===== config.mk =====
export PLATFORM = ihp-sg13g2
export DESIGN_NAME = ready_event_sampler_flat
export DESIGN_NICKNAME = d
export VERILOG_FILES = /design/src/rtl/ready_event_sampler_pkg.sv /design/src/rtl/ready_event_sampler_if.sv /design/src/rtl/ready_event_sampler_sample_fifo.sv /design/src/rtl/ready_event_sampler.sv /design/src/flat_wrapper.sv
export SDC_FILE = /design/constraint.sdc
export NUM_CORES = 1
export LEC_CHECK = 0
export BUFFER_PORTS_ARGS = -buffer_cell sg13g2_buf_2
export CORE_MARGIN = 30
export CORE_UTILIZATION = 28
export DETAILED_ROUTE_END_ITERATION = 6
export SLEW_MARGIN = 20
export SYNTH_ARGS = -nofsm -noshare
export SYNTH_HDL_FRONTEND = slang
export SYNTH_HIERARCHICAL = 1
export SYNTH_SLANG_ARGS = --single-unit

===== constraint.sdc =====
create_clock -name clock -period 5.7 [get_ports clock]
set_clock_uncertainty 0.2 [all_clocks]
set_input_delay 1.14 -clock clock [delete_from_list [all_inputs] [get_ports clock]]
set_output_delay 1.14 -clock clock [all_outputs]
set_load 0.01 [all_outputs]

===== src/rtl/ready_event_sampler_pkg.sv =====
// Shared types and default sizes for the ready-strobe event sampler.
package ready_sampler_pkg;

  localparam int NUM_MON_DEF    = 10;
  localparam int TS_W_DEF       = 32;
  localparam int FIFO_DEPTH_DEF = 16;
  localparam int DROP_W_DEF     = 16;
  localparam int ID_W           = $clog2(NUM_MON_DEF);

  typedef enum logic [1:0] {
    RUN   = 2'd0,
    DRAIN = 2'd1,
    DONE  = 2'd2
  } state_t;

  // One record as streamed downstream: source unit and capture cycle.
  typedef struct packed {
    logic [ID_W-1:0]     id;
    logic [TS_W_DEF-1:0] ts;
  } event_t;

endpackage


===== src/rtl/ready_event_sampler_if.sv =====
// Strobe inputs, record stream and status outputs of the event sampler.
interface ready_event_sampler_if #(
  parameter int NUM_MON = 10,
  parameter int TS_W    = 32,
  parameter int DROP_W  = 16
) ();

  localparam int MON_ID_W = $clog2(NUM_MON);

  logic [NUM_MON-1:0]  ap_ready;
  logic                finish;
  logic                m_valid;
  logic                m_ready;
  logic [MON_ID_W-1:0] m_id;
  logic [TS_W-1:0]     m_ts;
  logic                done;
  logic                overflow;
  logic [DROP_W-1:0]   drop_cnt;

  // The sampler masters the record stream and drives the status flags.
  modport master (
    input  ap_ready, finish, m_ready,
    output m_valid, m_id, m_ts, done, overflow, drop_cnt
  );

  // The monitored units and the status dump path.
  modport slave (
    output ap_ready, finish, m_ready,
    input  m_valid, m_id, m_ts, done, overflow, drop_cnt
  );

endinterface


===== src/rtl/ready_event_sampler_sample_fifo.sv =====
// Synchronous record FIFO with a first-word-fall-through head.
module sample_fifo #(
  parameter int W     = 36,
  parameter int DEPTH = 16
) (
  input  logic         clock,
  input  logic         reset,
  input  logic         i_push,
  input  logic [W-1:0] i_data,
  input  logic         i_pop,
  output logic [W-1:0] o_data,
  output logic         o_full,
  output logic         o_empty
);

  localparam int AW = $clog2(DEPTH);

  logic [W-1:0]  r_mem [DEPTH];
  logic [AW-1:0] r_wr_ptr;
  logic [AW-1:0] r_rd_ptr;
  logic [AW:0]   r_count;
  logic          r_full;
  logic [AW:0]   w_count_nxt;
  logic          w_push;
  logic          w_pop;

  assign w_push  = i_push && !r_full;
  assign w_pop   = i_pop && (r_count != '0);
  assign o_full  = r_full;
  assign o_empty = (r_count == '0);
  // Head reads as zero while empty so the stream fields are clean out of reset.
  assign o_data  = o_empty ? '0 : r_mem[r_rd_ptr];

  // Occupancy after this cycle's push/pop.
  always_comb begin
    // NOTE: every always_comb output gets a default first, otherwise a missed branch infers a latch.
    w_count_nxt = r_count;
    unique case ({w_push, w_pop})
      2'b10:   w_count_nxt = r_count + 1'b1;
      2'b01:   w_count_nxt = r_count - 1'b1;
      default: w_count_nxt = r_count;
    endcase
  end

  // Pointers, occupancy and the registered full flag.
  always_ff @(posedge clock or negedge reset) begin
    // NOTE: sequential state uses non-blocking assignments so every flop samples pre-edge values.
    if (!reset) begin
      r_wr_ptr <= '0;
      r_rd_ptr <= '0;
      r_count  <= '0;
      r_full   <= 1'b0;
    end else begin
      if (w_push) r_wr_ptr <= r_wr_ptr + 1'b1;
      if (w_pop)  r_rd_ptr <= r_rd_ptr + 1'b1;
      r_count <= w_count_nxt;
      r_full  <= (w_count_nxt == (AW+1)'(DEPTH));
    end
  end

  // Storage array, written on push.
  always_ff @(posedge clock) begin
    // NOTE: storage is left unreset; occupancy tracking guarantees stale entries are never read.
    if (w_push) r_mem[r_wr_ptr] <= i_data;
  end

endmodule


===== src/rtl/ready_event_sampler.sv =====
// Timestamps ap_ready strobes, serialises them round-robin into a FIFO
// and streams {id, ts} records; drains and raises done on finish.
module ready_event_sampler
  import ready_sampler_pkg::*;
#(
  parameter int NUM_MON    = NUM_MON_DEF,
  parameter int TS_W       = TS_W_DEF,
  parameter int FIFO_DEPTH = FIFO_DEPTH_DEF,
  parameter int DROP_W     = DROP_W_DEF
) (
  input logic                   clock,
  input logic                   reset,
  ready_event_sampler_if.master bus
);

  localparam int MON_ID_W = $clog2(NUM_MON);
  localparam int REC_W    = MON_ID_W + TS_W;
  localparam int CNT_W    = $clog2(NUM_MON + 1);
  localparam int SUM_W    = ((DROP_W > CNT_W) ? DROP_W : CNT_W) + 1;

  state_t              r_state;
  state_t              w_state_nxt;
  logic [TS_W-1:0]     r_ts;
  logic [NUM_MON-1:0]  r_pending;
  logic [TS_W-1:0]     r_ts_cap [NUM_MON];
  logic [MON_ID_W-1:0] r_rr_ptr;
  logic [DROP_W-1:0]   r_drop_cnt;
  logic                r_overflow;

  logic                w_run;
  logic                w_full;
  logic                w_empty;
  logic                w_grant;
  logic [MON_ID_W-1:0] w_grant_id;
  logic [NUM_MON-1:0]  w_grant_onehot;
  logic [MON_ID_W:0]   w_idx_sum;
  logic [NUM_MON-1:0]  w_capture;
  logic [NUM_MON-1:0]  w_drop_vec;
  logic [CNT_W-1:0]    w_drop_num;
  logic [SUM_W-1:0]    w_drop_sum;
  logic [DROP_W-1:0]   w_drop_sat;
  logic [REC_W-1:0]    w_push_data;
  logic [REC_W-1:0]    w_head;

  assign w_run       = (r_state == RUN);
  assign w_push_data = {w_grant_id, r_ts_cap[w_grant_id]};

  assign bus.m_valid  = !w_empty;
  assign bus.m_id     = w_head[REC_W-1:TS_W];
  assign bus.m_ts     = w_head[TS_W-1:0];
  assign bus.done     = (r_state == DONE);
  assign bus.overflow = r_overflow;
  assign bus.drop_cnt = r_drop_cnt;

  // Run state machine: RUN until finish, DRAIN until empty, then terminal DONE.
  always_comb begin
    w_state_nxt = r_state;
    unique case (r_state)
      RUN:     if (bus.finish) w_state_nxt = DRAIN;
      DRAIN:   if ((r_pending == '0) && w_empty) w_state_nxt = DONE;
      DONE:    w_state_nxt = DONE;
      default: w_state_nxt = RUN;
    endcase
  end

  // Round-robin pick of the first pending channel at or after rr_ptr; no grant into a full FIFO.
  always_comb begin
    w_grant        = 1'b0;
    w_grant_id     = '0;
    w_grant_onehot = '0;
    w_idx_sum      = '0;
    for (int k = 0; k < NUM_MON; k++) begin
      w_idx_sum = {1'b0, r_rr_ptr} + (MON_ID_W+1)'(k);
      if (w_idx_sum >= (MON_ID_W+1)'(NUM_MON))
        w_idx_sum = w_idx_sum - (MON_ID_W+1)'(NUM_MON);
      if (!w_grant && r_pending[w_idx_sum[MON_ID_W-1:0]]) begin
        w_grant    = 1'b1;
        w_grant_id = w_idx_sum[MON_ID_W-1:0];
      end
    end
    if (w_full) w_grant = 1'b0;
    if (w_grant) w_grant_onehot = NUM_MON'(1) << w_grant_id;
  end

  // Classify each strobe: capture into a free (or just-granted) slot, otherwise drop.
  always_comb begin
    w_capture  = '0;
    w_drop_vec = '0;
    w_drop_num = '0;
    for (int i = 0; i < NUM_MON; i++) begin
      if (w_run && bus.ap_ready[i]) begin
        if (!r_pending[i] || w_grant_onehot[i]) w_capture[i]  = 1'b1;
        else                                    w_drop_vec[i] = 1'b1;
      end
      w_drop_num = w_drop_num + CNT_W'(w_drop_vec[i]);
    end
    w_drop_sum = SUM_W'(r_drop_cnt) + SUM_W'(w_drop_num);
    w_drop_sat = (w_drop_sum > SUM_W'({DROP_W{1'b1}})) ? {DROP_W{1'b1}} : w_drop_sum[DROP_W-1:0];
  end

  // Control state: FSM, cycle counter, pending flags, arbiter pointer, drop accounting.
  always_ff @(posedge clock or negedge reset) begin
    if (!reset) begin
      r_state    <= RUN;
      r_ts       <= '0;
      r_pending  <= '0;
      r_rr_ptr   <= '0;
      r_drop_cnt <= '0;
      r_overflow <= 1'b0;
    end else begin
      r_state   <= w_state_nxt;
      r_ts      <= r_ts + 1'b1;
      r_pending <= (r_pending & ~w_grant_onehot) | w_capture;
      if (w_grant)
        r_rr_ptr <= (w_grant_id == MON_ID_W'(NUM_MON - 1)) ? '0 : w_grant_id + 1'b1;
      if (|w_drop_vec) begin
        r_drop_cnt <= w_drop_sat;
        r_overflow <= 1'b1;
      end
    end
  end

  // Capture timestamps; only meaningful while the matching pending bit is set.
  always_ff @(posedge clock) begin
    for (int i = 0; i < NUM_MON; i++)
      if (w_capture[i]) r_ts_cap[i] <= r_ts;
  end

  sample_fifo #(
    .W     (REC_W),
    .DEPTH (FIFO_DEPTH)
  ) u_fifo (
    .clock   (clock),
    .reset   (reset),
    .i_push  (w_grant),
    .i_data  (w_push_data),
    .i_pop   (bus.m_ready),
    .o_data  (w_head),
    .o_full  (w_full),
    .o_empty (w_empty)
  );

endmodule


===== src/flat_wrapper.sv =====
// flat-port wrapper written by rule: the top's interface ports become plain ports
module ready_event_sampler_flat import ready_sampler_pkg::*;
#(
  parameter int NUM_MON    = NUM_MON_DEF,
  parameter int TS_W       = TS_W_DEF,
  parameter int FIFO_DEPTH = FIFO_DEPTH_DEF,
  parameter int DROP_W     = DROP_W_DEF
)
  (clock, reset, bus_ap_ready, bus_finish, bus_m_ready, bus_m_valid, bus_m_id, bus_m_ts, bus_done, bus_overflow, bus_drop_cnt);
  ready_event_sampler_if #(.NUM_MON(NUM_MON), .TS_W(TS_W), .DROP_W(DROP_W)) bus_i ();
  input logic clock;
  input logic reset;
  input wire logic [$bits(bus_i.ap_ready)-1:0] bus_ap_ready;
  input wire logic [$bits(bus_i.finish)-1:0] bus_finish;
  input wire logic [$bits(bus_i.m_ready)-1:0] bus_m_ready;
  output wire logic [$bits(bus_i.m_valid)-1:0] bus_m_valid;
  output wire logic [$bits(bus_i.m_id)-1:0] bus_m_id;
  output wire logic [$bits(bus_i.m_ts)-1:0] bus_m_ts;
  output wire logic [$bits(bus_i.done)-1:0] bus_done;
  output wire logic [$bits(bus_i.overflow)-1:0] bus_overflow;
  output wire logic [$bits(bus_i.drop_cnt)-1:0] bus_drop_cnt;
  assign bus_i.ap_ready = bus_ap_ready;
  assign bus_i.finish = bus_finish;
  assign bus_i.m_ready = bus_m_ready;
  assign bus_m_valid = bus_i.m_valid;
  assign bus_m_id = bus_i.m_id;
  assign bus_m_ts = bus_i.m_ts;
  assign bus_done = bus_i.done;
  assign bus_overflow = bus_i.overflow;
  assign bus_drop_cnt = bus_i.drop_cnt;
  ready_event_sampler #(.NUM_MON(NUM_MON), .TS_W(TS_W), .FIFO_DEPTH(FIFO_DEPTH), .DROP_W(DROP_W)) u_core (.clock(clock), .reset(reset), .bus(bus_i));
endmodule

After elaboration in Yosys (flattened, before gate mapping)
Memory sizes are Yosys's and may differ from the RTL's.
Index checks and enable logic that the tools add are counted.
- register bits after elaboration: 79
- bits in latches: 0
- RAM bits: 896
- bits in read-only memories: 0
- bits of input ports: 14
- output and inout port bits: 55
- word-level logic and storage cells: 260
- memories: 2
- $add $sub $neg: 35
- $mul: 0
- div/mod/pow operators: 0
- magnitude comparators: 21
- eq/ne operators: 8
- shift operators: 1
- mux-type cells: 121
- bitwise gates (word level): 3
- reduce and logical (&&, ||, !) cells: 59
- memories (memory ; depth ; bits a word ; read ports ; clocked after memory_dff ; wr ports ; RTL line ; RTL):
    u_core.u_fifo.r_mem ; 16 ; 36 ; 1 ; 0 ; 1 ; ready_event_sampler_sample_fifo.sv:18 ; logic [W-1:0] r_mem [DEPTH];
    u_core.r_ts_cap ; 10 ; 32 ; 1 ; 0 ; 10 ; ready_event_sampler.sv:25 ; logic [TS_W-1:0] r_ts_cap [NUM_MON];
- operator list (cell ; number):
    4-bit two-way mux ; 21
    1-bit two-way mux ; 83
    4-bit by 5-bit less-than comparator with 1-bit output (second input constant) ; 10
    5-bit by 4-bit greater-or-equal comparator with 1-bit output (second input constant) ; 9
    1-bit binary-select mux with 4-bit select ; 10
    4-bit subtractor (second input constant) ; 10
    36-bit two-way mux ; 1
    32-bit by 1-bit adder with 32-bit output (second input constant) ; 1
    4-bit by 1-bit adder with 4-bit output ; 8
    1-bit logical AND ; 22
    1-bit logical NOT ; 21
    4-bit by 3-bit adder with 5-bit output (second input constant) ; 4
    16-bit by 4-bit adder with 17-bit output ; 1
    17-bit by 16-bit > comparator with 1-bit output (second input constant) ; 1
    16-bit two-way mux ; 1
    4-bit by 1-bit adder with 4-bit output (second input constant) ; 3
    4-bit by 2-bit adder with 5-bit output (second input constant) ; 2
    4-bit by 4-bit adder with 5-bit output (second input constant) ; 2
    10-bit AND ; 1
    10-bit logical NOT ; 1
    1-bit logical OR ; 10
    10-bit two-way mux ; 1
    10-bit NOT ; 1
    10-bit bitwise OR ; 1
    other kinds (20) ; 23

Longest topological paths before layout
Gate-level depths: netlist of run 1.
- word-level depth: 49
- gate-level depth with buffers: 34
- depth with buffers taken out: 20

Modules after synthesis
The synthesis of run 1 kept the hierarchy.
- modules (own cells, without submodules) (module ; times used ; cells each ; area each (µm²) ; sequential area each (µm²)):
    sample_fifo ; 1 ; 1787 ; 51278.5 ; 28903.4
    ready_event_sampler ; 1 ; 1783 ; 38004.9 ; 18860.7

Worst setup path before layout of run 1
Ideal clock, no wire load.
- kind: reg2reg
- start: register u_core.r_rr_ptr[1]
- end: register u_core.r_drop_cnt[13], in the netlist u_core/bus.drop_cnt[13]
- setup time: 119 ps
- arrival time: 3222 ps
- required time: 5381 ps
- slack: 2160 ps
- cell stages (with the launch flop): 32
- buffers on the path: 11
- clock period less this slack: 3540 ps
- cell sequence: dfrbpq_1 > buf_8 > nand3b_1 > buf_4 > and2_1 > buf_4 > a22oi_1 > a221oi_1 > buf_4 > a221oi_1 > buf_4 > and4_1 > buf_4 > nand3_1 > and4_1 > buf_8 > inv_8 > nand3_1 > buf_2 > o21ai_1 > buf_4 > xnor2_1 > xnor2_1 > xnor2_1 > or4_1 > and2_1 > buf_1 > a22oi_1 > nand3b_1 > buf_8 > nand4_1 > mux2_1
- cells in the longest elaborated chain, start to end: 49
- RTL lines (element ; RTL line ; RTL):
    from (decl) ; ready_event_sampler.sv:26 ; logic [MON_ID_W-1:0] r_rr_ptr;
    from (signal assigned) ; ready_event_sampler.sv:115 ; r_rr_ptr <= (w_grant_id == MON_ID_W'(NUM_MON - 1)) ? '0 : w_grant_id + 1'b1;
    parallel branches: the longest is 31 deep, another holds 4-bit by 1-bit adder with 5-bit output ; -- ;
    4-bit two-way mux (*) ; ready_event_sampler.sv:76 ; if (!w_grant && r_pending[w_idx_sum[MON_ID_W-1:0]]) begin
    via u_core.w_grant_id[2] ; ready_event_sampler.sv:34 ; logic [MON_ID_W-1:0] w_grant_id;
    1-bit by 4-bit << shifter with 10-bit output (*) ; ready_event_sampler.sv:82 ; if (w_grant) w_grant_onehot = NUM_MON'(1) << w_grant_id;
    10-bit two-way mux (*) ; ready_event_sampler.sv:82 ;
    1-bit logical OR ; ready_event_sampler.sv:92 ; if (!r_pending[i] || w_grant_onehot[i]) w_capture[i] = 1'b1;
    1-bit two-way mux ; ready_event_sampler.sv:92 ;
    1-bit two-way mux ; ready_event_sampler.sv:91 ; if (w_run && bus.ap_ready[i]) begin
    1-bit by 1-bit adder with 2-bit output ; ready_event_sampler.sv:95 ; w_drop_num = w_drop_num + CNT_W'(w_drop_vec[i]);
    4-bit by 1-bit adder with 4-bit output (8 in a row) ; ready_event_sampler.sv:95 ;
    16-bit by 4-bit adder with 17-bit output ; ready_event_sampler.sv:97 ; w_drop_sum = SUM_W'(r_drop_cnt) + SUM_W'(w_drop_num);
    17-bit by 16-bit > comparator with 1-bit output ; ready_event_sampler.sv:98 ; w_drop_sat = (w_drop_sum > SUM_W'({DROP_W{1'b1}})) ? {DROP_W{1'b1}} : w_drop_sum[DROP_W-1:0];
    16-bit two-way mux ; ready_event_sampler.sv:98 ;
    to (signal assigned) ; ready_event_sampler.sv:117 ; r_drop_cnt <= w_drop_sat;
    to (decl) ; ready_event_sampler.sv:27 ; logic [DROP_W-1:0] r_drop_cnt;
Mark *: on every way through the listed nets, which the timed path passes. The select of a mux whose other input is x is not followed.
A chain may end at the register's enable or synchronous reset.

Final worst setup path of run 1
- start: register u_core.r_rr_ptr[3]
- end: register u_core.r_drop_cnt[6], in the netlist u_core/bus.drop_cnt[6]
- cells in the longest elaborated chain, start to end: 49
- RTL lines (element ; RTL line):
    parallel branches: the longest is 33 deep, another holds 4-bit by 1-bit adder with 5-bit output ; --
    10-bit two-way mux (*) ; ready_event_sampler.sv:82
    1-bit logical OR ; ready_event_sampler.sv:92
    1-bit two-way mux ; ready_event_sampler.sv:92
    1-bit two-way mux ; ready_event_sampler.sv:91
    1-bit by 1-bit adder with 2-bit output ; ready_event_sampler.sv:95
    4-bit by 1-bit adder with 4-bit output (8 in a row) ; ready_event_sampler.sv:95
    16-bit by 4-bit adder with 17-bit output ; ready_event_sampler.sv:97
    17-bit by 16-bit > comparator with 1-bit output ; ready_event_sampler.sv:98
    16-bit two-way mux ; ready_event_sampler.sv:98
Every way passes the cells marked *. The select of a mux whose other input is x is not followed.

==> results_dict.tcl, run 1 <==
set metrics [dict create \
    status "finished with violations" \
    failed_checks "max-fanout violations" \
    start_kind "flip-flop" \
    syn-instance-count 3570 \
    period_share_pct 90.4 \
    dp.cells 4516 \
    grt_pass1_wl_um 243000 \
    initial_core_util_pct 28.1 \
    clkPwrFrac_pct 24.2 \
    yosysTopAreaCellShare_pct 53.5 \
    cts_setup_buffers 0 \
    placed_area_mm2 0.0935 \
    p_int_mw 20.6 \
    pwr-share-seq_pct 37.9 \
    setup_viol 0 \
    die_h_um 625 \
    core_mm2 0.318 \
    grt_remaining_overflow 0 \
    clkSlewWorstSetupHoldPaths_ns 0.03 \
    cp.required_ns 5.79 \
    grt_pass1_vias 31900 \
    drive_above_1_share_pct 6.88 \
    routed_via_density 6.20 \
    design.die.area_mm2 0.390 \
    nets 4703 \
    rows 149 \
    routed.top_layer "Metal5" \
    switching_share_pct 25.5 \
    combPwrFrac_pct 37.9 \
    wl_per_cell_um 34.4 \
    hpwl_um 120000 \
    power_density_mw_per_mm2 273 \
    grt_max_degree 17 \
    tap_cells 0 \
    fanout_violations 1 \
    yosysWarnings 11 \
    maxSlewViolCount 0 \
    cts_buffer_depth 4 \
    pre_cts_ws_ns 0.688 \
    rsz0062_at_grt "no" \
    htreeDepth 5 \
    fin_ws_ns 0.546 \
    syn_area_mm2 0.0893 \
    critical_path_class "reg2reg" \
    finalCriticalPeriod_ns 5.15 \
    finalNonFillerCells 4694 \
    drt_iter0_markers 1239 \
    yosys-top-cells-area "dfrbpq_1 (53%), mux2_1 (21%), mux4_1 (9.0%), buf_1 (1.9%), buf_8 (1.8%)" \
    dr_wl_metal4_um 2830 \
    area_growth_pct 13.7 \
    hold_class "reg2reg" \
    arrival_ns 5.24 \
    remaining_drc_errors 0 \
    io_pins 69 \
    postCtsHoldBufs 0 \
    synth_ff_type "dfrbpq_1" \
    die_x_um 625 \
    antenna_found_initial 0 \
    design_area_mm2 0.102 \
    p_total_mw 27.7 \
    port_buffers 68 \
    cts_root_buf "buf_16" \
    wirelength_um 162000 \
    hold_viol 0 \
    ys_seq_area_share_pct 53.5 \
    syn_avg_cell_area_um2 25.0 \
    synth.distinct_cells 45 \
    slew-limit-headroom_pct 61.4 \
    tns_ns 0 \
    final_util_pct 32.0 \
    cts_resized 0 \
    cts_buffers 171 \
    timing.fmax_mhz 194 \
    clock_latency_ns 0.41 \
    finalHoldWorstSlack_ns 0.0815 \
    switchingPower_mw 7.07 \
    yosys_register_bits 975 \
    ir_drop_v 0.00621 \
    synth_area_leader_cell "dfrbpq_1" \
    wl_metal3_um 79300 \
    worstPathMaxFanout 8 \
    tightest_slew_ns 0.967 \
    gp_congestion 0.476 \
    critPathCaptureType "flip-flop" \
    clock-sinks 975 \
    grt_usage_pct 5.27 \
    cts_tree "built" \
    vias 29100 \
    wl_metal2_um 79300 \
    antenna_cells 0 \
    cap_violations 0 \
    leakagePower_nw 14100 \
    postRouteAntennaNets 0 \
    first_pass_iters 5 \
]
[area by class of cell]
class	instances	area, um2
flip-flops and latches	975	47800
repair buffers	490	3720
tie cells	896	6500
multi-input cells	2107	35200
fillers	19800	216000
clock inverters	1	5.44
clock buffers	177	8030
inverters	48	307
[power by group through the flow]
stage          combinational, mW  clock, mW  sequential (mW)
2_1_floorplan               9.23          0             10.4
3_3_place_gp                10.6          0             10.6
3_5_place_dp                10.6          0             10.6
4_1_cts                     10.6       6.76             10.5
5_1_grt                     11.2       7.01             10.6
6_report                    10.5       6.70             10.5
[cells in the mapped netlist (all sizes together) (23+ instances only)]
library cell  number
mux2            1022
dfrbpq           975
buf              438
mux4             210
nand2            147
o21ai            123
a21oi             85
nor2              65
nor2b             65
inv               48
xnor2             45
and2              42
nand3             41
a22oi             38
nand2b            30
nor3              29
a21o              27
a221oi            24
or2               23
[cell usage in the layout (no fill, tap or decap), drive strengths merged, types with 18 or more instances in the layout]
cell type and instances:
nand2b 30, or2 23, buf 667, a221oi 24
tiehi 896, dfrbpq 975, and3 19, a21oi 85
mux2 1022, nor3 29, a22oi 38, nand3 41
o21ai 123, nand2 147, nor2b 65, inv 49
nand4 18, mux4 210, and2 42, nor2 65
xnor2 45, a21o 27
[state kept, by name (all words and copies together), names as in the netlist]
name                    cells
u_core/bus.overflow         1
u_core/r_ts                32
u_core/r_ts_cap           320
u_core/u_fifo/o_full        1
u_core/r_rr_ptr             4
u_core/r_state              2
u_core/bus.drop_cnt        16
u_core/u_fifo/r_mem       576
u_core/r_pending           10
u_core/u_fifo/r_rd_ptr      4
u_core/u_fifo/r_count       5
u_core/u_fifo/r_wr_ptr      4
[worst paths after layout]
check / start / endpoint / slack, ns / depth (start not counted)
setup reg to reg: u_core/r_rr_ptr[3] / u_core/bus.drop_cnt[6] / 0.55 / 21
min in group asynchronous: reset / u_core/bus.drop_cnt[11] / 0.76 / 1
hold reg to reg: u_core/r_ts_cap[1][26] / u_core/r_ts_cap[1][26] / 0.08 / 2
setup / recovery: u_core/r_rr_ptr[3] / u_core/bus.drop_cnt[6] / 0.55 / 21
max in group asynchronous: reset / u_core/u_fifo/r_wr_ptr[3] / 3.55 / 4
hold / removal: u_core/r_ts_cap[1][26] / u_core/r_ts_cap[1][26] / 0.08 / 2
[logic make-up after synthesis]
| family | share of synthesized area [%] |
|---|---|
| buffers and inverters | 7.05 |
| other | 0.0163 |
| XOR/XNOR | 1.01 |
| multiplexers | 29.7 |
| flip-flops | 53.5 |
| AO/OA/AOI/OAI | 3.37 |
| AND/OR/NAND/NOR | 5.33 |
[routing by layer]
layer   vias to the layer above  global-route usage, %
Metal5                        -                      0
Metal4                       19                 0.0472
Metal3                      439                   9.59
Metal2                    13500                   11.6
Metal1                    15100                      -
[worst max-delay path: stages (launching register included)]
cell	delay, ns
dfrbpq_1	0.24
buf_2	0.16
nand2b_1	0.26
o21ai_1	0.39
a22oi_1	0.16
a221oi_1	0.40
nor2_2	0.13
and4_1	0.16
a221oi_1	0.40
nand3_1	0.33
o21ai_1	0.42
xnor2_1	0.18
xnor2_1	0.17
xnor2_1	0.20
or4_1	0.16
nand4_1	0.21
nand3_1	0.09
nand3b_1	0.20
buf_1	0.19
buf_1	0.16
a21oi_1	0.12
nand2b_1	0.09
Note: power is estimated with default switching activity, not from simulation.
==> inputs of run 2 (changes only) <==
- CORE_UTILIZATION: 28 -> 67
- CTS_CLUSTER_SIZE: not set -> 6
- PLACE_DENSITY: not set -> 0.88
==> run 2 against run 1 <==
Against the previous run: the flow still finishes with violations (max-fanout violations); critical path depth up 1; critical path type unchanged; die area down 54%; design area up 1.6%; global-route usage up 6.9 points; combinational power about the same; hold slack better by 0.0079 ns.
==> results_dict.tcl, run 2 (synthesis results as in run 1) <==
set metrics [dict create \
    status "finished with violations" \
    failed_checks "max-fanout violations" \
    initial_core_util_pct 67.4 \
    use_metal4_pct 0.428 \
    cp.required_ns 5.77 \
    grt_usage_pct 12.2 \
    postRouteAntennaNets 0 \
    clkSlewWorstSetupHoldPaths_ns 0.02 \
    vias 31600 \
    postCtsHoldBufs 0 \
    leakagePower_nw 2720 \
    nets 4732 \
    critPathCaptureType "flip-flop" \
    fanout_violations 1 \
    grt_pass1_wl_um 262000 \
    globalRoutemetal3Util_pct 18.3 \
    maxSlewViolCount 0 \
    clock-sinks 975 \
    routed_via_density 6.71 \
    power_density_mw_per_mm2 280 \
    largest_reg_flops 576 \
    cts_setup_buffers 0 \
    timing.fmax_mhz 193 \
    area_growth_pct 15.6 \
    die_x_um 425 \
    core_mm2 0.132 \
    tap_cells 0 \
    grt_max_degree 17 \
    hold_class "reg2reg" \
    gr-usage-metal2_pct 31.5 \
    slew-limit-headroom_pct 64.5 \
    reg_top3 "u_core/u_fifo/r_mem x576, u_core/r_ts_cap x320, u_core/r_ts x32" \
    arrival_ns 5.24 \
    drt_iter0_markers 2190 \
    start_kind "flip-flop" \
    ir_drop_v 0.0194 \
    setup_viol 0 \
    first_pass_iters 5 \
    grt-busiest-layer "Metal2" \
    cap_violations 0 \
    design.die.area_mm2 0.181 \
    wirelength_um 175000 \
    final_common_cell "mux2_1" \
    grt_pass1_vias 33000 \
    htreeDepth 5 \
    worstPathMaxFanout 8 \
    drive_above_1_share_pct 7.84 \
    tns_ns 0 \
    largest-register "u_core/u_fifo/r_mem" \
    grt_remaining_overflow 0 \
    wl_per_cell_um 37.0 \
    hpwl_um 114000 \
    remaining_drc_errors 0 \
    critical_path_class "reg2reg" \
    cts_root_buf "buf_16" \
    period_share_pct 90.7 \
    die_h_um 425 \
    cts_buffers 212 \
    cts_resized 0 \
    hold_viol 0 \
    final_cell_mix "mux2_1 (1,021), dfrbpq_1 (975), tiehi (896)" \
    antenna_cells 0 \
    clock_latency_ns 0.42 \
    gp_congestion 0.527 \
    rows 96 \
    cts_tree "built" \
    antenna_found_initial 0 \
    cts_buffer_depth 4 \
    tightest_slew_ns 0.889 \
    port_buffers 68 \
    io_pins 69 \
    final_util_pct 78.0 \
    finalCriticalPeriod_ns 5.17 \
    rsz0062_at_grt "no" \
]
-- run 2: changes by cell type in the layout (fill, tap and decap cells not counted), sizes merged --
cell and change:
buf +27, inv -1
-- run 2: metal layers --
metal | wire length (um) | share of wire, %
Metal2 | 94700 | 54
Metal3 | 72200 | 41
Metal4 | 7780 | 4.4
Metal5 | 202 | 0.12
-- run 2: metrics by stage --
| step | std cells | hold WS [ns] | area [um2] | power [mW] | setup slack, ns |
|---|---|---|---|---|---|
| finish | 4720 | 0.0894 | 103000 | 28.9 | 0.531 |
| global route | 4720 | 0.103 | 103000 | 29.6 | 0.100 |
| CTS | 4720 | 0.0874 | 103000 | 28.7 | 0.719 |
| detailed placement | 4504 | 0.0767 | 93400 | 20.8 | 0.759 |
| global placement | 4504 | 0.0719 | 93400 | 20.6 | 0.907 |
| floorplan | 4464 | 0.0622 | 95800 | 19.6 | 2.16 |
-- run 2: critical path, stage by stage, from the launching register on --
cell and delay, ns:
dfrbpq_1 0.22, buf_1 0.19, buf_1 0.24, nor2b_2 0.13, a221oi_1 0.12, o21ai_1 0.10
a221oi_1 0.30, a221oi_1 0.31, and4_1 0.19, a221oi_1 0.50, nand3_1 0.32, o21ai_1 0.40
xnor2_1 0.17, xnor2_1 0.19, xnor2_1 0.23, or4_1 0.16, nand4_1 0.23, nand3_1 0.10
nand3b_1 0.20, buf_1 0.18, buf_1 0.16, and3_1 0.12, o21ai_1 0.07
-- run 2: path summary, 6_finish.rpt --
path	depth (start not counted)	startpoint	end	slack (ns)
worst max-delay path	22	u_core/r_rr_ptr[1]	u_core/bus.drop_cnt[7]	0.53
min in group asynchronous	1	reset	u_core/bus.drop_cnt[6]	0.77
max in group asynchronous	5	reset	u_core/r_ts[12]	3.41
worst min register to register	2	u_core/r_ts_cap[4][17]	u_core/r_ts_cap[4][17]	0.09
worst min-delay path	2	u_core/r_ts_cap[4][17]	u_core/r_ts_cap[4][17]	0.09
worst max register to register	22	u_core/r_rr_ptr[1]	u_core/bus.drop_cnt[7]	0.53
-- run 2: layout make-up --
type | instances | area [um2]
multi-input cells | 2107 | 35200
tie cells | 896 | 6500
clock buffers | 216 | 9780
inverters | 48 | 307
repair buffers | 478 | 3640
fillers | 4249 | 29200
flip-flops and latches | 975 | 47800
-- run 2: where the power goes --
| part | internal [mW] | switching (mW) | total [mW] |
|---|---|---|---|
| registers | 10.2 | 0.323 | 10.5 |
| logic | 5.82 | 4.65 | 10.5 |
| clock network | 5.49 | 2.38 | 7.87 |
